This run uses the ASAP7 PDK with modified .lib files. The gates' delay, capacitance and power values were changed, so the results differ from those of the original ASAP7. The other PDK files (.lef, .gds, wire RC) are unchanged.

`src/rtl/uarch_pkg.sv`:
```
// Shared microarchitecture widths and the writeback packet seen by the CDB arbiter.
package uarch_pkg;
  localparam int XLEN      = 32;
  localparam int ROB_TAG_W = 6;

  typedef struct packed {
    logic                 valid;
    logic [ROB_TAG_W-1:0] tag;
    logic [XLEN-1:0]      data;
  } writeback_packet_t;
endpackage

```
`src/rtl/mdu_unit.sv`:
```
// Iterative RV32M multiply/divide unit: one-cycle multiply, radix-2 restoring divide.
// Optional MDU_DIV_EARLY_OUT_EN: trivial divides (x/0, overflow, |rs2|>|rs1|) finish in the one-cycle path.
module mdu_unit #(
  parameter int XLEN  = uarch_pkg::XLEN,
  parameter int TAG_W = uarch_pkg::ROB_TAG_W
) (
  input  logic                          clk,
  input  logic                          rst,
  input  logic                          flush,
  input  logic                          issue_valid,
  output logic                          issue_ready,
  input  logic [2:0]                    issue_funct3,
  input  logic [XLEN-1:0]               issue_rs1,
  input  logic [XLEN-1:0]               issue_rs2,
  input  logic [TAG_W-1:0]              issue_tag,
  output uarch_pkg::writeback_packet_t  mdu_result,
  input  logic                          mdu_cdb_gnt,
  output logic [2:0]                    dbg_state
);

  // Handshake: an op is taken on a rising edge where issue_valid && issue_ready && !flush;
  // mdu_result is held while valid until the edge that samples mdu_cdb_gnt high.
  localparam logic [2:0] S_IDLE = 3'd0;
  localparam logic [2:0] S_MUL  = 3'd1;
  localparam logic [2:0] S_DIV  = 3'd2;
  localparam logic [2:0] S_FIX  = 3'd3;
  localparam logic [2:0] S_DONE = 3'd4;
  localparam int CNT_W = $clog2(XLEN);

  logic [2:0]       state;
  logic [XLEN-1:0]  op_a;
  logic [XLEN-1:0]  op_b;
  logic [1:0]       op_f3;
  logic [TAG_W-1:0] op_tag;
  logic [CNT_W-1:0] cnt;
  logic [XLEN-1:0]  quo;
  logic [XLEN-1:0]  rem;
  logic [XLEN-1:0]  dvs;
  logic             early_q;
  uarch_pkg::writeback_packet_t res_q;

  function automatic logic [XLEN-1:0] mag(input logic [XLEN-1:0] v, input logic sgn);
    return (sgn && v[XLEN-1]) ? (~v + 1'b1) : v;
  endfunction

  logic            accept;
  logic [XLEN-1:0] mag_a_in;
  logic [XLEN-1:0] mag_b_in;

  assign issue_ready = (state == S_IDLE);
  assign accept      = issue_valid && issue_ready && !flush;
  assign mag_a_in    = mag(issue_rs1, ~issue_funct3[0]);
  assign mag_b_in    = mag(issue_rs2, ~issue_funct3[0]);
  assign mdu_result  = res_q;
  assign dbg_state   = state;

  // Multiply: sign-extend both operands to 2*XLEN and keep the truncated product.
  logic            a_sgn;
  logic            b_sgn;
  logic [2*XLEN-1:0] ext_a;
  logic [2*XLEN-1:0] ext_b;
  logic [2*XLEN-1:0] prod;
  logic [XLEN-1:0]   mul_res;

  assign a_sgn   = (op_f3 == 2'b01) || (op_f3 == 2'b10);
  assign b_sgn   = (op_f3 == 2'b01);
  assign ext_a   = {{XLEN{a_sgn & op_a[XLEN-1]}}, op_a};
  assign ext_b   = {{XLEN{b_sgn & op_b[XLEN-1]}}, op_b};
  assign prod    = ext_a * ext_b;
  assign mul_res = (op_f3 == 2'b00) ? prod[XLEN-1:0] : prod[2*XLEN-1:XLEN];

  // One restoring step: trial-subtract the divisor from the shifted partial remainder.
  logic [XLEN:0]   trial;
  logic [XLEN-1:0] rem_n;
  logic [XLEN-1:0] quo_n;

  assign trial = {rem, quo[XLEN-1]} - {1'b0, dvs};
  assign rem_n = trial[XLEN] ? {rem[XLEN-2:0], quo[XLEN-1]} : trial[XLEN-1:0];
  assign quo_n = {quo[XLEN-2:0], ~trial[XLEN]};

  // Sign fix-up; divide-by-zero bypasses it because the magnitude result has no sign to apply.
  logic            div_sgn;
  logic            b_zero;
  logic [XLEN-1:0] q_fix;
  logic [XLEN-1:0] r_fix;
  logic [XLEN-1:0] div_res;

  assign div_sgn = ~op_f3[0];
  assign b_zero  = (op_b == '0);
  assign q_fix   = b_zero ? '1 :
                   (div_sgn && (op_a[XLEN-1] ^ op_b[XLEN-1])) ? (~quo + 1'b1) : quo;
  assign r_fix   = b_zero ? op_a : (div_sgn && op_a[XLEN-1]) ? (~rem + 1'b1) : rem;
  assign div_res = op_f3[1] ? r_fix : q_fix;

  logic            early_take;
  logic [XLEN-1:0] early_res;

`ifdef MDU_DIV_EARLY_OUT_EN
  logic ovf_in;
  logic ovf_q;

  assign ovf_in     = ~issue_funct3[0] && (issue_rs1 == {1'b1, {(XLEN-1){1'b0}}}) &&
                      (issue_rs2 == '1);
  assign early_take = issue_funct3[2] &&
                      ((issue_rs2 == '0) || ovf_in || (mag_b_in > mag_a_in));
  assign ovf_q      = div_sgn && (op_a == {1'b1, {(XLEN-1){1'b0}}}) && (op_b == '1);
  // Overflow quotient equals the dividend (0x80000000); |rs2|>|rs1| leaves rs1 as remainder.
  assign early_res  = op_f3[1] ? (ovf_q ? '0 : op_a) :
                      (b_zero ? '1 : (ovf_q ? op_a : '0));
`else
  assign early_take = 1'b0;
  assign early_res  = '0;
`endif

  always_ff @(posedge clk or posedge rst) begin
    if (rst) begin
      state   <= S_IDLE;
      op_a    <= '0;
      op_b    <= '0;
      op_f3   <= '0;
      op_tag  <= '0;
      cnt     <= '0;
      quo     <= '0;
      rem     <= '0;
      dvs     <= '0;
      early_q <= 1'b0;
      res_q   <= '0;
    end else if (flush) begin
      state   <= S_IDLE;
      cnt     <= '0;
      early_q <= 1'b0;
      res_q   <= '0;
    end else begin
      case (state)
        S_IDLE: begin
          if (accept) begin
            op_a    <= issue_rs1;
            op_b    <= issue_rs2;
            op_f3   <= issue_funct3[1:0];
            op_tag  <= issue_tag;
            quo     <= mag_a_in;
            dvs     <= mag_b_in;
            rem     <= '0;
            cnt     <= '0;
            early_q <= early_take;
            state   <= (!issue_funct3[2] || early_take) ? S_MUL : S_DIV;
          end
        end
        S_MUL: begin
          res_q.valid <= 1'b1;
          res_q.tag   <= op_tag;
          res_q.data  <= early_q ? early_res : mul_res;
          state       <= S_DONE;
        end
        S_DIV: begin
          rem <= rem_n;
          quo <= quo_n;
          cnt <= cnt + 1'b1;
          if (cnt == CNT_W'(XLEN-1)) state <= S_FIX;
        end
        S_FIX: begin
          res_q.valid <= 1'b1;
          res_q.tag   <= op_tag;
          res_q.data  <= div_res;
          state       <= S_DONE;
        end
        S_DONE: begin
          if (mdu_cdb_gnt) begin
            res_q <= '0;
            state <= S_IDLE;
          end
        end
        default: state <= S_IDLE;
      endcase
    end
  end

endmodule

```
`config.mk`:
```
export PLATFORM = asap7
export DESIGN_NAME = mdu_unit
export DESIGN_NICKNAME = d
export VERILOG_FILES = /design/src/rtl/uarch_pkg.sv /design/src/rtl/mdu_unit.sv
export SDC_FILE = /design/constraint.sdc
export NUM_CORES = 2
export LEC_CHECK = 0
export ABC_AREA = 1
export BUFFER_PORTS_ARGS = -buffer_cell BUFx2_ASAP7_75t_R
export CAP_MARGIN = 20
export CORE_MARGIN = 2
export CORE_UTILIZATION = 50
export CORNER = TC
export DETAILED_ROUTE_END_ITERATION = 12
export GPL_ROUTABILITY_DRIVEN = 1
export PLACE_DENSITY = 0.69
export SLEW_MARGIN = 10
export SYNTH_ARGS = -nofsm -noshare
export SYNTH_HDL_FRONTEND = slang
export SYNTH_SLANG_ARGS = --single-unit
export TC_NLDM_LIB_FILES = /design/modified/asap7sc7p5t_AO_RVT_TT_nldm_211120.lib /design/modified/asap7sc7p5t_INVBUF_RVT_TT_nldm_220122.lib /design/modified/asap7sc7p5t_OA_RVT_TT_nldm_211120.lib /design/modified/asap7sc7p5t_SIMPLE_RVT_TT_nldm_211120.lib /design/modified/asap7sc7p5t_SEQ_RVT_TT_nldm_220123.lib
```
`constraint.sdc`:
```
# times in ps, capacitances in fF
create_clock -name clk -period 1520 [get_ports clk]
set_input_delay 76 -clock clk [delete_from_list [all_inputs] [get_ports clk]]
set_output_delay 76 -clock clk [all_outputs]
set_load 2 [all_outputs]
```
`asap7_excerpts/config.mk`:
```
# Excerpt of asap7/config.mk
# A value set with ?= is a default, which the design's own settings replace.
export DONT_USE_CELLS          = *x1p*_ASAP7* *xp*_ASAP7*
export DONT_USE_CELLS          += SDF* ICG*
export IO_PLACER_H             ?= M4
export IO_PLACER_V             ?= M5
export MIN_ROUTING_LAYER       ?= M2
export MIN_CLK_ROUTING_LAYER   ?= M4
export MAX_ROUTING_LAYER       ?= M7
```
`asap7_excerpts/tech.lef`:
```
# Excerpt of asap7/lef/asap7_tech_1x_201209.lef
LAYER M1
  TYPE ROUTING ;
  DIRECTION VERTICAL ;
  PITCH 0.036 ;
  WIDTH 0.018 ;
END M1
LAYER M2
  TYPE ROUTING ;
  DIRECTION HORIZONTAL ;
  WIDTH 0.018 ;
  PITCH 0.045 0.036 ;
END M2
LAYER M3
  TYPE ROUTING ;
  DIRECTION VERTICAL ;
  PITCH 0.036 ;
  WIDTH 0.018 ;
END M3
LAYER M4
  TYPE ROUTING ;
  DIRECTION HORIZONTAL ;
  PITCH 0.048 ;
  WIDTH 0.024 ;
END M4
LAYER M5
  TYPE ROUTING ;
  DIRECTION VERTICAL ;
  PITCH 0.048 ;
  WIDTH 0.024 ;
END M5
LAYER M6
  TYPE ROUTING ;
  DIRECTION HORIZONTAL ;
  PITCH 0.064 ;
  WIDTH 0.032 ;
END M6
LAYER M7
  TYPE ROUTING ;
  DIRECTION VERTICAL ;
  PITCH 0.064 ;
  WIDTH 0.032 ;
  TYPE ROUTING ;
  DIRECTION VERTICAL ;
END M7
# Excerpt of asap7/lef/asap7sc7p5t_28_R_1x_220121a.lef
SITE asap7sc7p5t
  CLASS CORE ;
  SIZE 0.054 BY 0.270 ;
END asap7sc7p5t
```
`asap7_excerpts/setRC.tcl`:
```
# Excerpt of asap7/setRC.tcl
# kohm/um and fF/um, for estimates until the routed wires are extracted.
set_layer_rc -layer M2 -resistance 4.62311E-02 -capacitance 1.84542E-01
set_layer_rc -layer M3 -resistance 3.63251E-02 -capacitance 1.53955E-01
set_layer_rc -layer M4 -resistance 2.03083E-02 -capacitance 1.89434E-01
set_layer_rc -layer M5 -resistance 1.93005E-02 -capacitance 1.71593E-01
set_layer_rc -layer M6 -resistance 1.18619E-02 -capacitance 1.76146E-01
set_layer_rc -layer M7 -resistance 1.25311E-02 -capacitance 1.47030E-01
set_wire_rc -signal -resistance 3.23151E-02 -capacitance 1.73323E-01
set_wire_rc -clock -resistance 5.13971E-02 -capacitance 1.44549E-01
```
`asap7_excerpts/modified/cells.lib`:
```
/* modified .lib: these are not the original PDK's values */
/* Excerpt of the modified library that the flow read. It holds, for a selection of cell families,
   the type with the most total area after synthesis. Some cells of the worst setup path after
   layout are included. Delay tables are given for some arcs of that path, cut to the rows and
   columns near its slews and loads. Of an arc's conditions, only those that set its delay on the
   path are kept. The other tables are samples, cut to their first index points. All files have the
   units and conditions of the first. Everything else is left out. */
/* /design/modified/asap7sc7p5t_AO_RVT_TT_nldm_211120.lib (modified) */
library (asap7sc7p5t_AO_RVT_TT_nldm_211120) {
  delay_model : table_lookup;
  capacitive_load_unit (1,ff);
  leakage_power_unit : "1pW";
  time_unit : "1ps";
  voltage_unit : "1V";
  nom_voltage : 0.7;
  lu_table_template (delay_template_7x7_x1) {
    variable_1 : input_net_transition;
    variable_2 : total_output_net_capacitance;
  }
  cell (AO21x1_ASAP7_75t_R) {
    area : 0.08748;
    leakage_power () {
      value : 72.7998;
    }
    pin (Y) {
      direction : output;
      function : "(A1 * A2) + (B)";
      max_capacitance : 46.08;
    }
    pin (A1) {
      direction : input;
      capacitance : 0.478181;
    }
    pin (A2) {
      direction : input;
      capacitance : 0.490217;
    }
    pin (B) {
      direction : input;
      capacitance : 0.490834;
    }
  }
  cell (AO221x1_ASAP7_75t_R) {
    area : 0.1458;
    pin (Y) {
      direction : output;
      function : "(A1 * A2) + (B1 * B2) + (C)";
      max_capacitance : 46.08;
      timing () {
        related_pin : "B1";
        timing_sense : positive_unate;
        timing_type : combinational;
        when : "(A1 * !A2 * B2 * !C)";
        cell_fall (delay_template_7x7_x1) {
          index_1 ("5, 10");
          index_2 ("0.72, 1.44");
          values ( \
            "19.8953, 22.5541", \
            "20.8228, 23.4731" \
          );
        }
      }
    }
    pin (A1) {
      direction : input;
      capacitance : 0.405843;
    }
    pin (A2) {
      direction : input;
      capacitance : 0.376341;
    }
    pin (B1) {
      direction : input;
      capacitance : 0.445339;
    }
    pin (B2) {
      direction : input;
      capacitance : 0.41706;
    }
    pin (C) {
      direction : input;
      capacitance : 0.414226;
    }
  }
}
/* /design/modified/asap7sc7p5t_INVBUF_RVT_TT_nldm_220122.lib (modified) */
library (asap7sc7p5t_INVBUF_RVT_TT_nldm_211120) {
  lu_table_template (delay_template_7x7_x1) {
    variable_1 : input_net_transition;
    variable_2 : total_output_net_capacitance;
  }
  power_lut_template (power_template_7x7_x1) {
    variable_1 : input_transition_time;
    variable_2 : total_output_net_capacitance;
  }
  cell (BUFx2_ASAP7_75t_R) {
    area : 0.0729;
    leakage_power () {
      value : 148.704;
    }
    pin (Y) {
      direction : output;
      function : "A";
      max_capacitance : 92.16;
      timing () {
        related_pin : "A";
        timing_sense : positive_unate;
        timing_type : combinational;
        cell_rise (delay_template_7x7_x1) {
          index_1 ("5, 10");
          index_2 ("1.44, 2.88, 5.76");
          values ( \
            "14.5682, 17.4205, 22.5603", \
            "16.0975, 18.8898, 24.1238" \
          );
        }
      }
    }
    pin (A) {
      direction : input;
      capacitance : 0.454137;
    }
  }
  cell (INVx1_ASAP7_75t_R) {
    area : 0.04374;
    leakage_power () {
      value : 41.9502;
    }
    pin (Y) {
      direction : output;
      function : "!A";
      max_capacitance : 46.08;
      timing () {
        related_pin : "A";
        timing_sense : negative_unate;
        timing_type : combinational;
        cell_fall (delay_template_7x7_x1) {
          index_1 ("20, 40, 80");
          index_2 ("0.72, 1.44, 2.88, 5.76, 11.52");
          values ( \
            "9.49973, 12.5718, 17.2976, 26.0352, 43.6151", \
            "12.4729, 16.7532, 23.1082, 32.9461, 50.4357", \
            "16.3161, 22.2948, 31.2048, 44.3139, 63.954" \
          );
        }
      }
      internal_power () {
        related_pin : "A";
        rise_power (power_template_7x7_x1) {
          index_1 ("5, 10");
          index_2 ("0.72, 1.44, 2.88");
          values ( \
            "0.166559, 0.170917, 0.173861", \
            "0.159245, 0.163356, 0.164615" \
          );
        }
      }
    }
    pin (A) {
      direction : input;
      capacitance : 0.452547;
    }
  }
}
/* /design/modified/asap7sc7p5t_OA_RVT_TT_nldm_211120.lib (modified) */
library (asap7sc7p5t_OA_RVT_TT_nldm_211120) {
  lu_table_template (delay_template_7x7_x1) {
    variable_1 : input_net_transition;
    variable_2 : total_output_net_capacitance;
  }
  cell (OA21x2_ASAP7_75t_R) {
    area : 0.10206;
    leakage_power () {
      value : 147.592;
    }
    pin (Y) {
      direction : output;
      function : "(A1 * B) + (A2 * B)";
      max_capacitance : 92.16;
    }
    pin (A1) {
      direction : input;
      capacitance : 0.432654;
    }
    pin (A2) {
      direction : input;
      capacitance : 0.456215;
    }
    pin (B) {
      direction : input;
      capacitance : 0.44667;
    }
  }
  cell (OAI21x1_ASAP7_75t_R) {
    area : 0.11664;
    pin (Y) {
      direction : output;
      function : "(!A1 * !A2) + (!B)";
      max_capacitance : 46.08;
      timing () {
        related_pin : "A2";
        timing_sense : negative_unate;
        timing_type : combinational;
        cell_rise (delay_template_7x7_x1) {
          index_1 ("5, 10, 20");
          index_2 ("0.72, 1.44");
          values ( \
            "8.98901, 11.4564", \
            "10.1711, 12.6454", \
            "12.3177, 14.9716" \
          );
        }
      }
    }
    pin (A1) {
      direction : input;
      capacitance : 0.867672;
    }
    pin (A2) {
      direction : input;
      capacitance : 0.742948;
    }
    pin (B) {
      direction : input;
      capacitance : 0.975538;
    }
  }
}
/* /design/modified/asap7sc7p5t_SIMPLE_RVT_TT_nldm_211120.lib (modified) */
library (asap7sc7p5t_SIMPLE_RVT_TT_nldm_211120) {
  lu_table_template (delay_template_7x7_x1) {
    variable_1 : input_net_transition;
    variable_2 : total_output_net_capacitance;
  }
  power_lut_template (power_template_7x7_x1) {
    variable_1 : input_transition_time;
    variable_2 : total_output_net_capacitance;
  }
  cell (AND2x2_ASAP7_75t_R) {
    area : 0.08748;
    leakage_power () {
      value : 121.327;
    }
    pin (Y) {
      direction : output;
      function : "(A * B)";
      max_capacitance : 92.16;
      timing () {
        related_pin : "A";
        timing_sense : positive_unate;
        timing_type : combinational;
        cell_fall (delay_template_7x7_x1) {
          index_1 ("5, 10");
          index_2 ("1.44, 2.88, 5.76");
          values ( \
            "13.1947, 15.2618, 18.7717", \
            "14.3385, 16.4694, 19.9288" \
          );
        }
      }
    }
    pin (A) {
      direction : input;
      capacitance : 0.401161;
    }
    pin (B) {
      direction : input;
      capacitance : 0.436847;
    }
  }
  cell (FAx1_ASAP7_75t_R) {
    area : 0.20412;
    leakage_power () {
      value : 154.898;
    }
    pin (CON) {
      direction : output;
      function : "(!A * !B) + (!A * !CI) + (!B * !CI)";
      max_capacitance : 46.08;
      timing () {
        related_pin : "A";
        timing_sense : negative_unate;
        timing_type : combinational;
        when : "(B * !CI)";
        cell_rise (delay_template_7x7_x1) {
          index_1 ("5, 10, 20");
          index_2 ("2.88, 5.76, 11.52");
          values ( \
            "34.2776, 55.4867, 97.8427", \
            "35.8369, 57.0844, 99.4548", \
            "38.5947, 59.8625, 102.189" \
          );
        }
      }
      internal_power () {
        related_pin : "CI";
        when : "(!A * B)";
        rise_power (power_template_7x7_x1) {
          index_1 ("5, 10, 20");
          index_2 ("0.72, 1.44");
          values ( \
            "0.299136, 0.300297", \
            "0.29702, 0.298042", \
            "0.290563, 0.293665" \
          );
        }
      }
    }
    pin (SN) {
      direction : output;
      function : "(A * B * !CI) + (A * !B * CI) + (!A * B * CI) + (!A * !B * !CI)";
      max_capacitance : 46.08;
    }
    pin (A) {
      direction : input;
      capacitance : 1.79042;
    }
    pin (B) {
      direction : input;
      capacitance : 1.95678;
    }
    pin (CI) {
      direction : input;
      capacitance : 1.46457;
    }
  }
  cell (NAND2x1_ASAP7_75t_R) {
    area : 0.08748;
    leakage_power () {
      value : 52.9166;
    }
    pin (Y) {
      direction : output;
      function : "(!A) + (!B)";
      max_capacitance : 46.08;
      timing () {
        related_pin : "A";
        timing_sense : negative_unate;
        timing_type : combinational;
        cell_rise (delay_template_7x7_x1) {
          index_1 ("5, 10, 20");
          index_2 ("0.72, 1.44, 2.88");
          values ( \
            "6.33003, 8.13819, 11.6649", \
            "7.37642, 9.24394, 12.7589", \
            "9.60793, 11.4402, 14.9987" \
          );
        }
      }
    }
    pin (A) {
      direction : input;
      capacitance : 0.901067;
    }
    pin (B) {
      direction : input;
      capacitance : 0.901201;
    }
  }
  cell (NOR2x1_ASAP7_75t_R) {
    area : 0.08748;
    leakage_power () {
      value : 90.2691;
    }
    pin (Y) {
      direction : output;
      function : "(!A * !B)";
      max_capacitance : 46.08;
      timing () {
        related_pin : "B";
        timing_sense : negative_unate;
        timing_type : combinational;
        cell_rise (delay_template_7x7_x1) {
          index_1 ("5, 10, 20, 40, 80");
          index_2 ("1.44, 2.88");
          values ( \
            "5.91634, 8.93988", \
            "6.74658, 9.73737", \
            "8.38736, 11.4602", \
            "10.8194, 14.7661", \
            "13.9697, 19.2394" \
          );
        }
      }
      internal_power () {
        related_pin : "B";
        rise_power (power_template_7x7_x1) {
          index_1 ("5, 10");
          index_2 ("0.72, 1.44, 2.88");
          values ( \
            "0.19615, 0.199994, 0.202756", \
            "0.189931, 0.195846, 0.197487" \
          );
        }
      }
    }
    pin (A) {
      direction : input;
      capacitance : 0.971319;
    }
    pin (B) {
      direction : input;
      capacitance : 0.986665;
    }
  }
  cell (OR3x1_ASAP7_75t_R) {
    area : 0.08748;
    leakage_power () {
      value : 96.8108;
    }
    pin (Y) {
      direction : output;
      function : "(A) + (B) + (C)";
      max_capacitance : 46.08;
      timing () {
        related_pin : "A";
        timing_sense : positive_unate;
        timing_type : combinational;
        cell_rise (delay_template_7x7_x1) {
          index_1 ("5, 10, 20");
          index_2 ("0.72, 1.44");
          values ( \
            "12.2403, 15.0558", \
            "13.782, 16.5921", \
            "16.427, 19.2439" \
          );
        }
      }
    }
    pin (A) {
      direction : input;
      capacitance : 0.508698;
    }
    pin (B) {
      direction : input;
      capacitance : 0.475633;
    }
    pin (C) {
      direction : input;
      capacitance : 0.475879;
    }
  }
  cell (TIEHIx1_ASAP7_75t_R) {
    area : 0.04374;
    leakage_power () {
      value : 0.622551;
    }
    pin (H) {
      direction : output;
      function : "1";
    }
  }
  cell (XOR2x2_ASAP7_75t_R) {
    area : 0.16038;
    leakage_power () {
      value : 160.328;
    }
    pin (Y) {
      direction : output;
      function : "(A * !B) + (!A * B)";
      max_capacitance : 92.16;
      timing () {
        related_pin : "A";
        timing_sense : positive_unate;
        timing_type : combinational;
        when : "!B";
        cell_fall (delay_template_7x7_x1) {
          index_1 ("5, 10, 20");
          index_2 ("2.88, 5.76");
          values ( \
            "22.6513, 27.142", \
            "23.7027, 28.1943", \
            "26.1255, 30.6181" \
          );
        }
      }
    }
    pin (A) {
      direction : input;
      capacitance : 0.709044;
    }
    pin (B) {
      direction : input;
      capacitance : 0.748464;
    }
  }
}
/* /design/modified/asap7sc7p5t_SEQ_RVT_TT_nldm_220123.lib (modified) */
library (asap7sc7p5t_SEQ_RVT_TT_nldm_220123) {
  lu_table_template (delay_template_7x7) {
    variable_1 : input_net_transition;
    variable_2 : total_output_net_capacitance;
  }
  cell (DFFASRHQNx1_ASAP7_75t_R) {
    area : 0.37908;
    leakage_power () {
      value : 343.38;
    }
    pin (QN) {
      direction : output;
      function : "IQN";
      max_capacitance : 46.08;
      timing () {
        related_pin : "CLK";
        timing_sense : non_unate;
        timing_type : rising_edge;
        cell_rise (delay_template_7x7) {
          index_1 ("10, 20, 40");
          index_2 ("5.76, 11.52, 23.04");
          values ( \
            "63.054, 81.9913, 117.874", \
            "65.6737, 84.6269, 120.388", \
            "70.0246, 88.959, 124.842" \
          );
        }
      }
    }
    pin (CLK) {
      direction : input;
      capacitance : 0.324029;
    }
    pin (D) {
      direction : input;
      capacitance : 0.393175;
    }
    pin (RESETN) {
      direction : input;
      capacitance : 0.517853;
    }
    pin (SETN) {
      direction : input;
      capacitance : 0.755615;
    }
    ff (IQN,IQNN) {
      clear : "!SETN";
      clocked_on : "CLK";
      next_state : "!D";
      preset : "!RESETN";
    }
  }
}
```
Results with the modified .lib:
# Cells and area after synthesis, for the excerpt's cell types
# synth_cell_usage
cell_type	count	total_area_um2
FAx1	1024	209.019
NOR2x1	1598	139.793
INVx1	2199	96.184
DFFASRHQNx1	214	81.123
XOR2x2	416	66.718
AO21x1	403	35.254
BUFx2	439	32.003
NAND2x1	271	23.707
AND2x2	258	22.570
OA21x2	150	15.309
OAI21x1	74	8.631
AO221x1	23	3.353
OR3x1	26	2.274
TIEHIx1	1	0.044
other types (30)	548	65.814
all cells	7644	801.798

# Slew, load and delay along the final worst setup path
# Extracted parasitics: loads include the wires, and delays are computed at the effective capacitance, not at the whole load.
# layout_path_start
kind	register to register
launch_clk_at_ps	66.2
# layout_arcs
cell_type	pins	edges	input_wire_delay_ps	input_transition_ps	fanout	load_cap_fF	cell_delay_ps
DFFASRHQNx1	CLK->QN	rise->rise	0.0	11.5	32	22.07	112.5
INVx2	A->Y	rise->fall	0.9	167.3	36	27.20	89.4
NOR2x2	B->Y	fall->rise	11.4	131.8	32	27.26	46.1
OA21x2	A2->Y	rise->rise	13.1	91.1	19	14.88	57.7
INVx5	A->Y	rise->fall	0.7	65.4	25	26.08	35.8
NOR2x1	B->Y	fall->rise	6.8	53.6	3	2.20	14.1
INVx1	A->Y	rise->fall	0.2	21.8	1	1.83	14.2
FAx1	A->CON	fall->rise	0.1	16.5	4	3.57	42.6
INVx1	A->Y	rise->fall	0.2	75.7	3	3.69	33.8
AO21x1	A1->Y	fall->fall	0.2	40.5	2	1.71	25.2
XOR2x2	A->Y	fall->fall	0.2	12.8	3	4.29	26.3
INVx1	A->Y	fall->rise	0.6	17.6	9	18.63	75.6
(+14 left out)	n/a	n/a	n/a	n/a	n/a	n/a	n/a
INVx1	A->Y	fall->rise	0.4	15.9	2	2.25	16.0
NOR2x1	A->Y	rise->fall	0.1	22.5	2	1.19	8.5
AND2x2	A->Y	fall->fall	0.1	8.9	2	1.09	13.6
AO221x1	B1->Y	fall->fall	0.1	5.8	1	0.67	19.8
AO221x1	C->Y	fall->fall	0.1	8.6	2	2.60	28.4
NOR2x1	A->Y	fall->rise	0.3	18.7	1	1.09	7.8
NOR2x1	B->Y	rise->fall	0.1	8.0	1	1.10	5.1
NOR2x1	B->Y	fall->rise	0.1	8.0	1	1.62	6.7
NOR2x1	B->Y	rise->fall	0.4	10.1	1	1.10	5.5
NOR2x1	B->Y	fall->rise	0.1	16.0	1	1.51	7.8
NOR2x1	B->Y	rise->fall	0.3	10.2	1	0.93	5.2
OAI21x1	A2->Y	fall->rise	0.1	6.6	1	0.53	8.7
# layout_capture
arrival_time_ps	1203.3
required_time_ps	1572.0
path_slack_ps	368.7

Results with the modified .lib:
==> impl_results.md <==
- Status: complete, no violations
- Least-Margin Pin Slew: 248 ps
- Vias in the first global route: 56.1k
- # port buffers: 120
- Slew HR: 0.224
- Multi-input logic area: 591 µm²
- Routed via count: 58.6k
- Hold path cells: 2
- Final min period: 1151 ps
- Die area: 1940 µm²
- Synth warn: 1
- Final count of hold timing violations: 0
- Ys async rst share: 1.00
- Die Width: 44.0 µm
- Hold Crit Endpoint: op_tag[0]
- Path depth of the worst reg2reg path: 33
- Post-synthesis cell count: 7644
- Arr. time, crit path: 1203 ps
- Count of pins over their slew limit: 0
- IO Count: 121
- Critical-path top delay cell: DFFASRHQNx1
- CP Class: register to register
- Seq/Total Area, Yosys: 0.101
- Worst path max stage delay: 113 ps
- Area grow syn2layout: 1.23%
- Hold buffer count at cts: 0
- Final Util: 0.512
- Hold wc startpoint: issue_tag[0]
- Pin count of the biggest net entering global routing: 84
- Nets@finish: 8729
- Synthesized cell area: 802 µm²
- Post-cts sizing count: 0
- Clock-pin transition on the worst setup and hold timing paths: 13 ps
- Drt first pass iters: 4
- Setup violators final: 0
- Bufs on Longest Clock Path: 3
- CTS Root Cell: BUFx8
- Core area: 1590 µm²
- H-tree levels: 1
- Final Non-Filler Cells: 8003
- Vias/cell: 7.32
- Total CTS buffers: 14
- Initial DRC count: 1357
- Clock latency on the worst-skew pair: 71 ps
- Ratio of cells with drive above 1 in the final layout: 0.151
- Post-route setup TNS: 0 ps
- Max cap viols: 0
- Seq cells post-synth: 214
- Drt wl/cell: 2.68 µm
- Remaining global-route overflow: 0
- Post-CTS setup buffers: 0
- FF+latch area: 81.1 µm²
- Post-synth top flop: DFFASRHQNx1
- ANT nets after route: 0
- Final period util: 0.757
- Final GP Congestion: 0.664
- R2R Setup Slk: 369 ps
- Clk_skew: 7.86 ps
- Die height: 44.0 µm
- RSZ-0062 raised after global routing: no
- Diodes inserted: 0
- Crit Reg-Reg Startpoint: op_f3[1]
- Sink Count: 214
- Max Freq: 869 MHz
- CTS tree: done
- First-pass GRT wire length: 32200 µm
- Netlist cell types: 44
- Average size of a mapped cell: 0.105 µm²
- Initial Util: 0.506
- Placed cells: 7977
- FP Rows: 147
- Filler Cell Count: 8448
- Worst-path fanout max: 36
- Crit path capture type: register
- Crit Reg-Reg Endpoint: mdu_result[30]
- Hpwl dp: 16600 µm
- Overall routed net length: 21500 µm
- Critical path launch point type: register
- Crit path required time: 1572 ps
- Drc violations: 0
- Gr usage total: 0.132
- Worst hold path class: input port to register
-- layout by cell type, fill, tap and decap left out, drive strengths merged --
master and count:
AND2 258, AND3 128, AND4 12, AND5 15
AO21 403, AO22 4, AO221 23, AO32 58
AOI21 129, AOI211 1, AOI22 6, BUF 219
CKINVDC 1, DFFASRHQN 214, FA 1024, INV 2213
MAJ 7, NAND2 272, NAND3 2, NOR2 1602
NOR3 31, OA21 150, OA211 11, OA22 4
OAI21 74, OAI22 40, OR2 2, OR3 26
OR4 4, OR5 6, TIEHI 214, XNOR2 62
XOR2 420
-- worst max-delay path by stage --
stage	from	endpoint	slack [ps]	depth (start not counted)
5_1_grt	op_f3[1]	mdu_result[30]	333	33
4_1_cts	op_f3[1]	mdu_result[30]	397	34
2_1_floorplan	op_f3[1]	mdu_result[30]	650	34
3_5_place_dp	op_f3[1]	mdu_result[30]	400	34
6_report	op_f3[1]	mdu_result[30]	369	33
3_3_place_gp	op_f3[1]	mdu_result[30]	403	33
-- worst max-delay path: cells and delay by family, from the launching register on --
| family | cells | cell delay (ps) |
|---|---|---|
| flops | 1 | 113 |
| fa+ha+maj | 6 | 331 |
| xor+xnor | 2 | 60 |
| simple gates | 10 | 120 |
| buf+inv | 10 | 336 |
| compound gates | 5 | 140 |
-- synth_stat cells (all sizes together) (4+ instances only) --
library cell | number | area [µm²]
AO32 | 58 | 6.77
OR4 | 4 | 0.408
AO221 | 23 | 3.35
OA22 | 4 | 0.583
FA | 1024 | 209
XNOR2 | 62 | 9.97
AND2 | 258 | 22.6
NOR3 | 31 | 5.10
AOI21 | 129 | 15.0
OA21 | 150 | 15.3
BUF | 447 | 32.9
XOR2 | 420 | 67.4
DFFASRHQN | 214 | 81.1
AO22 | 4 | 0.525
NAND2 | 272 | 23.9
OAI22 | 40 | 5.83
OR3 | 26 | 2.27
AOI22 | 6 | 0.875
OR5 | 6 | 0.700
OA211 | 11 | 1.28
AND4 | 12 | 1.22
OAI21 | 74 | 8.63
NOR2 | 1602 | 140
MAJ | 7 | 0.919
AO21 | 403 | 35.3
AND3 | 128 | 11.2
INV | 2208 | 96.8
AND5 | 15 | 1.75
-- flip-flops by register name, summed over array words and instances (netlist names) --
signal	flops
op_b	32
mdu_result	39
quo	32
dbg_state	3
rem	32
dvs	31
op_tag	6
op_f3	2
cnt	5
op_a	32
-- through the flow --
| step | hold WS, ps | setup WS, ps | cell area (µm²) |
|---|---|---|---|
| detailed placement | 42.1 | 400 | 805 |
| floorplan | 39.9 | 650 | 811 |
| global route | 17.6 | 333 | 812 |
| global placement | 41.2 | 403 | 805 |
| finish | 23.0 | 369 | 812 |
| CTS | 17.8 | 397 | 811 |
-- per-layer routing --
metal,share of wire,routed length [µm],track usage,up-vias
M5,0.040,860,0.0304,32
M4,0.16,3480,0.0449,582
M7,0,0,0,-
M2,0.29,6180,0.283,33500
M6,0.0011,24,0,0
M3,0.51,10900,0.283,5008
M1,-,-,-,19400
-- kinds of logic (layout without fill, tap and decap cells) --
group,count (synthesis),after routing,share of synthesized area
AO/OA/AOI/OAI,903,903,0.117
adder cells (fa/ha/maj),1031,1031,0.262
other,1,214,0.0000546
buffers and inverters,2655,2433,0.162
flip-flops,214,214,0.101
AND/OR/NAND/NOR,2358,2358,0.262
XOR/XNOR,482,482,0.0965
-- final cells by class --
class	instances	share of cell area
tie	214	0.0115
multi-input combinational	4774	0.728
sequential	214	0.100
tap	368	0.0132
clock inverter	6	0.000916
inverter	2208	0.119
clock buffer	18	0.00600
timing repair buffer	201	0.0210
Power is not shown: default switching activity piles up to over one toggle a cycle in this logic, so the estimate is an artifact.
